## src/rtl/accumulator_control.sv

```systemverilog
// Multicycle control FSM for the accumulator datapath: fetches over a handshaked
// memory port, decodes the 4-bit opcode and sequences the selects/enables per instruction.
module accumulator_control #(
  parameter int MEM_TIMEOUT = 255
) (
  input  logic       CLK,
  input  logic       reset,
  input  logic [3:0] opcode,
  input  logic       acc_zero,
  input  logic       mem_ready,
  output logic       pc_write,
  output logic       ir_write,
  output logic       mdr_write,
  output logic       mem_read,
  output logic       mem_write,
  output logic [1:0] iord,
  output logic [1:0] alu_src_a,
  output logic [1:0] alu_src_b,
  output logic       alu_op,
  output logic [2:0] AccSrc,
  output logic       AccWrite,
  output logic       SpWrite,
  output logic       halted,
  output logic       illegal,
  output logic       mem_err
);

  typedef enum logic [3:0] {
    FETCH, DECODE, ACC_IMM, ALU_EXE, MEM_RD, WB_MDR, SP_DEC, MEM_WR, BRANCH, HALT
  } state_t;

  localparam logic [3:0] OP_LUI   = 4'h0;
  localparam logic [3:0] OP_LI    = 4'h1;
  localparam logic [3:0] OP_ADDI  = 4'h2;
  localparam logic [3:0] OP_LOAD  = 4'h3;
  localparam logic [3:0] OP_STORE = 4'h4;
  localparam logic [3:0] OP_PUSH  = 4'h5;
  localparam logic [3:0] OP_POP   = 4'h6;
  localparam logic [3:0] OP_BEQZ  = 4'h7;
  localparam logic [3:0] OP_JMP   = 4'h8;
  localparam logic [3:0] OP_HALT  = 4'hF;

  localparam int CW = (MEM_TIMEOUT > 1) ? $clog2(MEM_TIMEOUT + 1) : 1;

  state_t        stateReg, stateNext;
  logic [3:0]    opReg;
  logic [CW-1:0] waitReg;
  logic          haltedReg, illegalReg, memErrReg;
  logic          memState, timeout, illegalOp;

  assign memState = (stateReg == FETCH) || (stateReg == MEM_RD) || (stateReg == MEM_WR);
  // The edge that would complete the MEM_TIMEOUT-th idle cycle diverts to HALT instead.
  assign timeout  = (MEM_TIMEOUT != 0) && memState && !mem_ready &&
                    (waitReg == CW'(MEM_TIMEOUT - 1));

  always_comb begin
    illegalOp = 1'b1;
    case (opcode)
      OP_LUI, OP_LI, OP_ADDI, OP_LOAD, OP_STORE, OP_PUSH,
      OP_POP, OP_BEQZ, OP_JMP, OP_HALT: illegalOp = 1'b0;
      default:                          illegalOp = 1'b1;
    endcase
  end

  always_ff @(posedge CLK) begin
    if (reset) begin
      stateReg   <= FETCH;
      opReg      <= '0;
      waitReg    <= '0;
      haltedReg  <= 1'b0;
      illegalReg <= 1'b0;
      memErrReg  <= 1'b0;
    end else begin
      stateReg <= stateNext;
      if (stateReg == DECODE) opReg <= opcode;
      if (stateNext != stateReg)       waitReg <= '0;
      else if (memState && !mem_ready) waitReg <= waitReg + CW'(1);
      if (stateNext == HALT)                 haltedReg  <= 1'b1;
      if (stateReg == DECODE && illegalOp)   illegalReg <= 1'b1;
      if (timeout)                           memErrReg  <= 1'b1;
    end
  end

  always_comb begin
    stateNext = stateReg;
    case (stateReg)
      FETCH:  if (timeout) stateNext = HALT; else if (mem_ready) stateNext = DECODE;
      DECODE: begin
        case (opcode)
          OP_LUI, OP_LI:   stateNext = ACC_IMM;
          OP_ADDI:         stateNext = ALU_EXE;
          OP_LOAD, OP_POP: stateNext = MEM_RD;
          OP_STORE:        stateNext = MEM_WR;
          OP_PUSH:         stateNext = SP_DEC;
          OP_BEQZ, OP_JMP: stateNext = BRANCH;
          default:         stateNext = HALT;
        endcase
      end
      ACC_IMM, ALU_EXE, WB_MDR, BRANCH: stateNext = FETCH;
      MEM_RD: if (timeout) stateNext = HALT; else if (mem_ready) stateNext = WB_MDR;
      SP_DEC: stateNext = MEM_WR;
      MEM_WR: if (timeout) stateNext = HALT; else if (mem_ready) stateNext = FETCH;
      HALT:   stateNext = HALT;
      default: stateNext = FETCH;
    endcase
  end

  always_comb begin
    pc_write  = 1'b0;
    ir_write  = 1'b0;
    mdr_write = 1'b0;
    mem_read  = 1'b0;
    mem_write = 1'b0;
    iord      = 2'b00;
    alu_src_a = 2'b00;
    alu_src_b = 2'b00;
    alu_op    = 1'b0;
    AccSrc    = 3'b000;
    AccWrite  = 1'b0;
    SpWrite   = 1'b0;
    case (stateReg)
      FETCH: begin
        mem_read = 1'b1;
        ir_write = mem_ready;
        pc_write = mem_ready;
      end
      ACC_IMM: begin
        AccWrite = 1'b1;
        AccSrc   = (opReg == OP_LI) ? 3'b011 : 3'b000;
      end
      ALU_EXE: begin
        alu_src_a = 2'b01;
        alu_src_b = 2'b01;
        AccSrc    = 3'b100;
        AccWrite  = 1'b1;
      end
      MEM_RD: begin
        mem_read  = 1'b1;
        iord      = (opReg == OP_POP) ? 2'b10 : 2'b01;
        mdr_write = mem_ready;
      end
      WB_MDR: begin
        AccSrc   = 3'b001;
        AccWrite = 1'b1;
        if (opReg == OP_POP) begin
          SpWrite   = 1'b1;
          alu_src_a = 2'b10;
        end
      end
      SP_DEC: begin
        SpWrite   = 1'b1;
        alu_src_a = 2'b10;
        alu_op    = 1'b1;
      end
      MEM_WR: begin
        mem_write = 1'b1;
        iord      = (opReg == OP_PUSH) ? 2'b10 : 2'b01;
      end
      BRANCH: begin
        alu_src_b = 2'b10;
        pc_write  = (opReg == OP_JMP) || ((opReg == OP_BEQZ) && acc_zero);
      end
      default: ;
    endcase
  end

  assign halted  = haltedReg;
  assign illegal = illegalReg;
  assign mem_err = memErrReg;

endmodule
```

## config.mk

```make
export PLATFORM = asap7
export DESIGN_NAME = accumulator_control
export DESIGN_NICKNAME = d
export VERILOG_FILES = /design/src/rtl/accumulator_control.sv
export SDC_FILE = /design/constraint.sdc
export NUM_CORES = 1
export LEC_CHECK = 0
export BUFFER_PORTS_ARGS = -buffer_cell BUFx2_ASAP7_75t_R
export CAP_MARGIN = 5
export CORE_ASPECT_RATIO = 1.1
export CORE_UTILIZATION = 48
export CORNER = BC
export CTS_CLUSTER_SIZE = 28
export DETAILED_ROUTE_END_ITERATION = 8
export MAX_ROUTING_LAYER = M5
export PLACE_DENSITY = 0.83
export SYNTH_ARGS = -nofsm -noshare
export SYNTH_HDL_FRONTEND = slang
export SYNTH_SLANG_ARGS = --single-unit
```

## constraint.sdc

```tcl
# times in ps, capacitances in fF
create_clock -name CLK -period 270 [get_ports CLK]
set_input_delay 13.5 -clock CLK [delete_from_list [all_inputs] [get_ports CLK]]
set_output_delay 13.5 -clock CLK [all_outputs]
set_load 1 [all_outputs]
```

==> reports/metrics.yaml, run 1 <==
reg2reg_to: "waitReg[4]$_SDFFE_PP0P_"
cts_sinks: 19
cp_max_fo: 14
vias: 1562
start_util: 0.496
synthFlopType: "DFFHQNx1"
placed_cells: 223
synth_seq_cells: 19
clk_pin_slew_ps: 28
hold_depth: 3
routed_wl_um: 378
power_density_mw_per_mm2: 14100
clockBufferDepth: 2
postCtsSetupBuffers: 0
ys_warn_count: 1
cts_root_buf: "BUFx2"
drive_above_1_share: 0.422
fin_skew_ps: 2.76
nets: 189
tns_ps: 0
seq_area_um2: 5.54
worstHoldEndpoint: "illegal$_SDFFE_PP0P_"
critPathMaxStageDelay_ps: 68
synthDistinctLibCells: 37
io_buffers: 27
status: "finished clean"
cp-end-kind: "flip-flop"
syn-cell-area_um2: 19.1
critPathTopFamily: "simple AND/OR/NAND/NOR gates"
syn_to_final_growth_pct: 18.2
synthCells: 155
leakagePower_nw: 14.3
grt_max_degree: 15
clock_latency_ps: 35
maxSlewViolCount: 0
setup_viol: 0
post_drt_wl_per_cell_um: 1.66
detail_route.vias_per_cell: 6.85
hp-class: "in -> reg"
multiInputGateArea_um2: 11.9
timing.final.ws_setup_ps: 34.2
synth_area_per_cell_um2: 0.123
max_freq_mhz: 4240
stdcell_area_um2: 22.6
power_uw: 319
place_area_um2: 21.8
rows: 24
r2r-start: "stateReg[1]$_SDFF_PP0_"
grt_pass1_wl_um: 626
final_common_cell: "BUFx2"
place_ws_ps: 39.3
worst-path-buf-inv: 0
final_cell_mix: "31 x BUFx2, 19 x DFFHQNx1, 16 x INVx1"
period_share: 0.873
period_needed_ps: 236
num_antenna_cells: 0
gp_congestion: 0.552
place_hpwl_um: 295
r2r_setup_slack_ps: 34
drtPass1Iterations: 2
critPathSlowestCell: "DFFHQNx1"
first_iter_violations: 47
die_x_um: 8.01
min_from: "reset"
die_h_um: 8.62
start_kind: "flip-flop"
maxCapViolCount: 0
crit_type: "reg -> reg"
syn-num-nets: 163
h-tree-depth: 1
design.die.area_um2: 69.0
relSlewSlack: 0.770
worst-slew-pin-transition_ps: 73.6
arrival_ps: 262
reg2reg_depth: 5
cts_tree: "built"
core_area_um2: 38.5
final_hold_viol_count: 0
n_fill_cell: 205
grt-ovfl-total: 0
worstPathRequired_ps: 297
ant_nets: 0
ys_seq_area_frac: 0.290
num_io_pins: 28
grt_pass1_vias: 1483
peakVddDrop_mv: 3.41
rsz0062_at_grt: "false"
synthArstFlopShare: 0
layoutNonFillerInstCount: 228
remaining_drc_errors: 0
path_cells: "OR3x1 > AO211x2 > OR3x4 > XOR2x2 > AND5x1"
cts_buffers: 3
track_usage: 0.0885
## power by group
part / leakage (nW) / total [mW] / switching (mW) / internal [mW]
Sequential: 3.11 / 0.127 / 0.0101 / 0.117
Combinational: 10.6 / 0.0897 / 0.0500 / 0.0397
Clock: 0.587 / 0.102 / 0.0380 / 0.0644
## synthesized netlist by cell type (all sizes together) (4+ instances only)
| library cell | n | area (um2) |
|---|---|---|
| OA21 | 6 | 0.612 |
| OR3 | 10 | 0.977 |
| AND2 | 7 | 0.612 |
| XOR2 | 6 | 0.962 |
| AO21 | 11 | 0.977 |
| INV | 17 | 0.758 |
| OR4 | 6 | 0.656 |
| AND5 | 9 | 1.05 |
| AOI21 | 4 | 0.467 |
| OA211 | 5 | 0.583 |
| AND3 | 11 | 0.962 |
| DFFHQN | 19 | 5.54 |
| BUF | 10 | 0.889 |
| NOR2 | 6 | 0.525 |
| NAND2 | 11 | 1.02 |
## tightest hold or removal path, stage by stage
cell     delay, ps
BUFx2           10
BUFx2           19
AOI21x1          7
## how the worst max path moves through the flow
stage / startpoint / to / depth (start not counted)
4_1_cts: stateReg[1]$_SDFF_PP0_ / waitReg[6]$_SDFFE_PP0P_ / 5
3_5_place_dp: stateReg[1]$_SDFF_PP0_ / waitReg[6]$_SDFFE_PP0P_ / 5
6_report: stateReg[1]$_SDFF_PP0_ / waitReg[4]$_SDFFE_PP0P_ / 5
3_3_place_gp: stateReg[1]$_SDFF_PP0_ / waitReg[4]$_SDFFE_PP0P_ / 5
5_1_grt: stateReg[1]$_SDFF_PP0_ / waitReg[4]$_SDFFE_PP0P_ / 5
2_1_floorplan: stateReg[1]$_SDFF_PP0_ / waitReg[5]$_SDFFE_PP0P_ / 6
## area by class of cell
type,count,area share
Clock buffer,4,0.0291
Sequential cell,19,0.245
Inverter,17,0.0336
Tap cell,48,0.0620
Multi-Input combinational cell,109,0.528
Timing Repair Buffer,31,0.102
## per-stage QoR
step / hold WS [ps] / util
floorplan: 24.6 / -
global placement: 30.2 / 0.567
detailed placement: 30.9 / 0.567
CTS: 1.77 / 0.586
global route: 1.29 / 0.586
finish: 0.699 / 0.586
## kinds of logic (layout without fill, tap and decap cells)
group	Yosys count	in the layout	share of synthesized area
AOI/OAI and AO/OA	35	35	0.217
buffers and inverters	27	52	0.0863
DFF	19	19	0.290
xor gates and xnor gates	8	8	0.0672
and+or+nand+nor	66	66	0.340
## per-layer routing
metal	part of all wire	routed length (um)	global-route usage
M7	0	0	-
M3	0.56	211	0.158
M5	0.032	12	0.0178
M2	0.36	136	0.135
M4	0.048	18	0.0142
M6	0	0	-
## flip-flops by register name, summed over array words and instances (netlist names)
signal / cells
halted: 1
waitReg: 8
opReg: 4
stateReg: 4
mem_err: 1
illegal: 1
## repair_timing
item                      CTS  global route
hold endpoints to repair    5             0
gates resized for setup     0             0
hold buffers                1             0
(Power assumes the default switching activity.)
==> run 2: changes to the inputs <==
--- a/config.mk
+++ b/config.mk
@@ -6,14 +6,16 @@
 export NUM_CORES = 1
 export LEC_CHECK = 0
 export BUFFER_PORTS_ARGS = -buffer_cell BUFx2_ASAP7_75t_R
-export CAP_MARGIN = 5
+export CELL_PAD_IN_SITES_DETAIL_PLACEMENT = 1
+export CELL_PAD_IN_SITES_GLOBAL_PLACEMENT = 1
 export CORE_ASPECT_RATIO = 1.1
-export CORE_UTILIZATION = 48
+export CORE_MARGIN = 2
+export CORE_UTILIZATION = 43
 export CORNER = BC
 export CTS_CLUSTER_SIZE = 28
 export DETAILED_ROUTE_END_ITERATION = 8
 export MAX_ROUTING_LAYER = M5
-export PLACE_DENSITY = 0.83
+export PLACE_DENSITY = 0.92
 export SYNTH_ARGS = -nofsm -noshare
 export SYNTH_HDL_FRONTEND = slang
 export SYNTH_SLANG_ARGS = --single-unit
==> run 2 against run 1 <==
  * Register-to-register slack gained 14 ps
  * Combinational power grew 3.5%
  * Flip-flop and latch count is the same
  * Clock power shrank 28%
  * Die area grew 65%
  * Cell area shrank 0.26%
  * Cell count grew 1.3%
  * Core utilization shrank 5.4 points
  * Routed wire length grew 19%
  * Total power shrank 8.5%
  * Highest routed layer unchanged
==> reports/metrics.yaml, run 2 (synthesis gave the netlist of run 1 again) <==
h-tree-depth: 1  # unchanged
period_share: 0.820  # -0.0531
power_density_mw_per_mm2: 13000  # -8.3%
maxSlewViolCount: 0  # unchanged
wl_m3_um: 246  # +17%
clk_pin_slew_ps: 24  # -4 ps
worstPathRequired_ps: 295  # about the same
leakagePower_nw: 14.2  # -0.58%
critPathTopFamily: "simple AND/OR/NAND/NOR gates"
io_buffers: 27  # unchanged
seqPwrFrac: 0.429  # +0.032
core_area_um2: 42.3  # +9.8%
remaining_drc_errors: 0  # unchanged
drive_above_1_share: 0.425  # +0.00319
pwr-share-clk: 0.253  # -0.068
stdcell_area_um2: 22.5  # -0.26%
top_register: "waitReg"
grtUsagem4: 0.0205  # +0.00631
critPathMaxStageDelay_ps: 50  # -19 ps
nets: 190  # +0.53%
place_hpwl_um: 372  # +26%
cp-end-kind: "flip-flop"
cts_resized: 0  # unchanged
place_area_um2: 22.0  # +0.67%
grtUsagem3: 0.111  # -0.0463
post_drt_wl_per_cell_um: 1.95  # +18%
die_x_um: 10.4  # +29%
start_kind: "flip-flop"
start_util: 0.452  # -0.0445
relSlewSlack: 0.826  # +0.0556
cts_hold_buf: 1  # unchanged
cts_sinks: 19  # unchanged
clock_latency_ps: 34  # about the same
grt_pass1_wl_um: 735  # +17%
cp_max_fo: 10  # -4
syn_to_final_growth_pct: 17.9
final_common_cell: "BUFx2"
use_m2: 0.0879  # -0.0473
largest_register_ffs: 8  # unchanged
hp-class: "in -> reg"
max_freq_mhz: 4520  # +6.5%
power.switching_uw: 95.3  # -3.0%
drt-m2-wl_um: 155  # +14%
rsz0062_at_grt: "false"
die_h_um: 11.0  # +28%
first_iter_violations: 35  # -26%
arrival_ps: 247  # -16 ps
maxCapViolCount: 0  # unchanged
largestRegisters: "waitReg x8, opReg x4, stateReg x4"
path_cells: "BUFx3 > INVx1 > OR3x1 > OA222x2 > NAND2x2 > AND5x1"
grt-ovfl-total: 0  # unchanged
vias: 1563  # +0.064%
setup_viol: 0  # unchanged
postCtsSetupBuffers: 0  # unchanged
rows: 25  # +4.2%
cts_root_buf: "BUFx2"
crit_type: "reg -> reg"
status: "finished clean"
dr_wl_m4_um: 31  # +72%
worst-slew-pin-transition_ps: 55.8  # -17.8 ps
ant_nets: 0  # unchanged
peakVddDrop_mv: 2.83  # -17%
final_cell_mix: "31 x BUFx2, 19 x DFFHQNx1, 16 x INVx1"
swShare: 0.326  # +0.0185
worst-path-buf-inv: 2  # +2
cts_tree: "built"
cts_buffers: 3  # unchanged
grt_pass1_vias: 1538  # +3.7%
critPathSlowestCell: "DFFHQNx1"
drtPass1Iterations: 4  # +2
track_usage: 0.0635  # -0.0250
p_comb_frac: 0.318  # +0.037
tns_ps: 0  # unchanged
power_uw: 292  # -8.5%
top_usage_layer: "M3"
p_int_uw: 197  # -11%
period_needed_ps: 221  # -14.3 ps
clockBufferDepth: 2  # unchanged
num_io_pins: 28  # unchanged
gp_congestion: 0.577  # +4.6%
num_antenna_cells: 0  # unchanged
fin_skew_ps: 2.27  # -0.491 ps
detail_route.vias_per_cell: 6.77  # -1.2%
routed_wl_um: 451  # +19%
final_hold_viol_count: 0  # unchanged
design.die.area_um2: 114  # +65%
grt_max_degree: 15  # unchanged
## run 2: changes by cell type in the layout (fill, tap and decap cells not counted)
cell    change
BUFx24      -1
BUFx3       +1
BUFx12      +1
## run 2: final timing paths
check / from / endpoint / slack [ps] / cells after the start
worst max-delay path: stateReg[2]$_SDFF_PP0_ / waitReg[2]$_SDFFE_PP0P_ / 49 / 6
worst min-delay path: reset / stateReg[3]$_SDFF_PP0_ / 3 / 3
worst max register to register: stateReg[2]$_SDFF_PP0_ / waitReg[2]$_SDFFE_PP0P_ / 49 / 6
worst min register to register: illegal$_SDFFE_PP0P_ / illegal$_SDFFE_PP0P_ / 39 / 1
## run 2: layout make-up
type | count | area, um2
clock buffer | 4 | 0.452
fill | 305 | 19.8
inverter | 17 | 0.758
multi-input combinational | 109 | 11.9
sequential | 19 | 5.54
tap | 50 | 1.46
timing repair buffer | 32 | 2.39
## run 2: worst reg2reg max path: stages, from the launching register on
cell and delay [ps]:
DFFHQNx1 50, BUFx3 24, INVx1 21, OR3x1 33, OA222x2 36, NAND2x2 19, AND5x1 30
## run 2: power groups by stage
| stage | clock network (mW) | registers, mW | logic [mW] |
|---|---|---|---|
| finish | 0.0739 | 0.125 | 0.0928 |
| detailed placement | 0 | 0.130 | 0.0921 |
| CTS | 0.0742 | 0.125 | 0.0930 |
| global placement | 0 | 0.129 | 0.0899 |
| global route | 0.0778 | 0.126 | 0.0967 |
| floorplan | 0 | 0.128 | 0.0773 |
## run 2: through the flow
| step | worst slack (ps) | cells | utilization | hold WS, ps |
|---|---|---|---|---|
| after floorplan | 64.5 | 155 | - | 24.6 |
| after global placement | 57.1 | 226 | 0.520 | 30.2 |
| after detailed placement | 51.6 | 226 | 0.520 | 30.7 |
| after CTS | 49.9 | 231 | 0.532 | 2.58 |
| after global routing | 41.4 | 231 | 0.532 | 2.04 |
| final | 48.6 | 231 | 0.532 | 3.35 |
## run 2: layer usage
layer	vias up	part of all wire
M7	-	0
M6	0	0
M5	0	0.038
M4	27	0.069
M3	63	0.55
M2	859	0.34
M1	614	-
==> run 3: changes to the inputs <==
--- a/config.mk
+++ b/config.mk
@@ -10,12 +10,12 @@
 export CELL_PAD_IN_SITES_GLOBAL_PLACEMENT = 1
 export CORE_ASPECT_RATIO = 1.1
 export CORE_MARGIN = 2
-export CORE_UTILIZATION = 43
+export CORE_UTILIZATION = 39
 export CORNER = BC
 export CTS_CLUSTER_SIZE = 28
 export DETAILED_ROUTE_END_ITERATION = 8
 export MAX_ROUTING_LAYER = M5
-export PLACE_DENSITY = 0.92
+export PLACE_DENSITY = 0.88
 export SYNTH_ARGS = -nofsm -noshare
 export SYNTH_HDL_FRONTEND = slang
 export SYNTH_SLANG_ARGS = --single-unit
==> constraint.sdc (replaced) <==
# times in ps, capacitances in fF
create_clock -name CLK -period 200 [get_ports CLK]
set_input_delay 10 -clock CLK [delete_from_list [all_inputs] [get_ports CLK]]
set_output_delay 10 -clock CLK [all_outputs]
set_load 1 [all_outputs]
==> run 3 against run 2 <==
  * The run now ends with setup timing unresolved
  * Die area up 6.4%
  * Cell area up 16%
  * Fmax up 8.0%
  * Critical path type unchanged
  * Largest cell class unchanged
==> reports/metrics.yaml, run 3 (synthesis gave the netlist of run 1 again) <==
worstPathRequired_ps: 225  # -70 ps
min_from: "opcode[2]"
cp-end-kind: "flip-flop"
routed_wl_um: 568  # +26%
critPathSlowestCell: "DFFHQNx1"
cts_buffers: 3  # unchanged
reg2reg_to: "waitReg[7]$_SDFFE_PP0P_"
hold_ws_ps: 2.77  # -0.580 ps
drt-m2-wl_um: 174  # +12%
cp_max_fo: 8  # -2
clk_pin_slew_ps: 25  # about the same
peakVddDrop_mv: 2.92  # +3.2%
arrival_ps: 230  # -16 ps
clockBufferDepth: 2  # unchanged
grt_pass1_wl_um: 781  # +6.3%
leakagePower_nw: 18.7  # +31%
syn_to_final_growth_pct: 37.2
cts_root_buf: "BUFx2"
critPathMostFrequentCell: "BUFx6f"
num_io_pins: 28  # unchanged
hp-class: "in -> reg"
grt_max_degree: 14  # -1
gp_congestion: 0.570  # -1.3%
wl_m3_um: 324  # +32%
maxCapViolCount: 0  # unchanged
grt-ovfl-total: 0  # unchanged
detail_route.vias_per_cell: 6.63  # -2.0%
final_hold_viol_count: 0  # unchanged
top_register: "waitReg"
drive_above_1_share: 0.549  # +0.124
h-tree-depth: 1  # unchanged
io_buffers: 27  # unchanged
final_common_cell: "BUFx2"
maxSlewViolCount: 0  # unchanged
largest_register_ffs: 8  # unchanged
remaining_drc_errors: 0  # unchanged
max_freq_mhz: 4880  # +8.0%
vias: 1757  # +12%
ant_nets: 0  # unchanged
path_cells: "BUFx6f > BUFx6f > NAND2x1 > OA21x2 > OA222x2 > AO21x2 > AND5x1"
setup_viol: 11  # +11
rsz0062_at_grt: "true"
multiInputGateArea_um2: 12.5  # +4.9%
die_h_um: 11.3  # +3.2%
drtPass1Iterations: 4  # unchanged
rows: 26  # +4.0%
violations: "setup timing"
worst-slew-pin-transition_ps: 58.4  # +2.63 ps
period_needed_ps: 205  # -16.5 ps
track_usage: 0.0661  # +0.00260
top_layer: "M5"
period_share: 1.02  # +0.205
clock_latency_ps: 34  # about the same
seq_area_um2: 5.55  # +0.26%
die_x_um: 10.7  # +3.1%
cts_tree: "built"
post_drt_wl_per_cell_um: 2.14  # +9.8%
largestRegisters: "waitReg x8, opReg x4, stateReg x4"
nets: 222  # +17%
hold_depth: 2  # -1
grt_pass1_vias: 1667  # +8.4%
power_density_mw_per_mm2: 15700  # +21%
first_iter_violations: 29  # -17%
relSlewSlack: 0.818  # -0.00823
status: "complete, but fails checks"
reg2reg_depth: 7  # +1
r2r-start: "stateReg[1]$_SDFF_PP0_"
place_hpwl_um: 392  # +5.4%
cts_sinks: 19  # unchanged
fin_util: 0.567  # +0.0341
timing.final.ws_setup_ps: -4.94  # -53.5 ps
critPathMaxStageDelay_ps: 47  # -2 ps
fin_skew_ps: 2.22  # -0.0508 ps
dr_wl_m4_um: 43  # +39%
crit_type: "reg -> reg"
final_cell_mix: "34 x BUFx2, 26 x BUFx3, 18 x DFFHQNx1"
num_antenna_cells: 0  # unchanged
n_fill_cell: 345  # +13%
core_area_um2: 46.2  # +9.4%
design.die.area_um2: 121  # +6.4%
power_uw: 412  # +41%
r2r_setup_slack_ps: -5  # -54 ps
start_util: 0.413  # -0.0387
worstHoldEndpoint: "opReg[2]$_SDFFE_PP0P_"
start_kind: "flip-flop"
run 3: cell types whose count changed in the layout (fill, tap and decap cells not counted), sizes merged:
| cell | previous run | this run |
|---|---|---|
| BUF | 36 | 67 |
| AO211 | 1 | 2 |
run 3: stage by stage:
stage	worst slack (ps)	TNS [ps]	instance area (um2)	instances
final	-4.94	-29.2	26.2	265
after floorplan	-0.588	-1.14	19.1	155
after CTS	-0.908	-1.59	25.5	258
after global placement	-0.655	-1.07	23.5	243
after global routing	-9.07	-72.0	26.2	265
after detailed placement	-5.74	-30.0	23.5	243
run 3: cell type report:
type,count,share of cell area
Inverter,17,0.0328
Tap cell,52,0.0579
Sequential cell,19,0.212
Clock buffer,4,0.0111
Multi-Input combinational cell,110,0.477
Timing Repair Buffer,63,0.209
run 3: report_power, final:
part | internal (mW) | leakage, nW | switching [mW]
logic | 0.0836 | 15.4 | 0.0896
clock network | 0.0268 | 0.174 | 0.0458
registers | 0.158 | 3.16 | 0.00820
total | 0.268 | 18.7 | 0.144
run 3: metal layers:
metal  GRT usage  up-vias
M1             -      681
M7             -        -
M5        0.0143        0
M4        0.0193       28
M6             -        0
M3         0.123       96
M2        0.0867      952
run 3: worst max path at each step:
stage / to / slack [ps] / start
global route: waitReg[7]$_SDFFE_PP0P_ / -9 / stateReg[1]$_SDFF_PP0_
CTS: alu_src_a[1] / -0.9 / stateReg[1]$_SDFF_PP0_
detailed placement: waitReg[6]$_SDFFE_PP0P_ / -6 / stateReg[1]$_SDFF_PP0_
global placement: waitReg[4]$_SDFFE_PP0P_ / -0.7 / stateReg[1]$_SDFF_PP0_
floorplan: waitReg[5]$_SDFFE_PP0P_ / -0.6 / stateReg[1]$_SDFF_PP0_
finish: waitReg[7]$_SDFFE_PP0P_ / -5 / stateReg[1]$_SDFF_PP0_
run 3: repair_timing:
action                                  4_1_cts  5_1_grt
cloned                                        1        1
pin swaps                                     3        6
hold buffers                                  4        1
resized for setup                            18        4
hold endpoints to repair                      6        1
setup buffers                                 6        5
endpoints found under the setup margin       14       15
run 3: worst max-delay path, delay by kind of cell, from the launching register on:
| kind | cells | cell delay (ps) |
|---|---|---|
| compound gates | 3 | 72 |
| simple gates | 2 | 41 |
| buf+inv | 2 | 33 |
| flops | 1 | 47 |
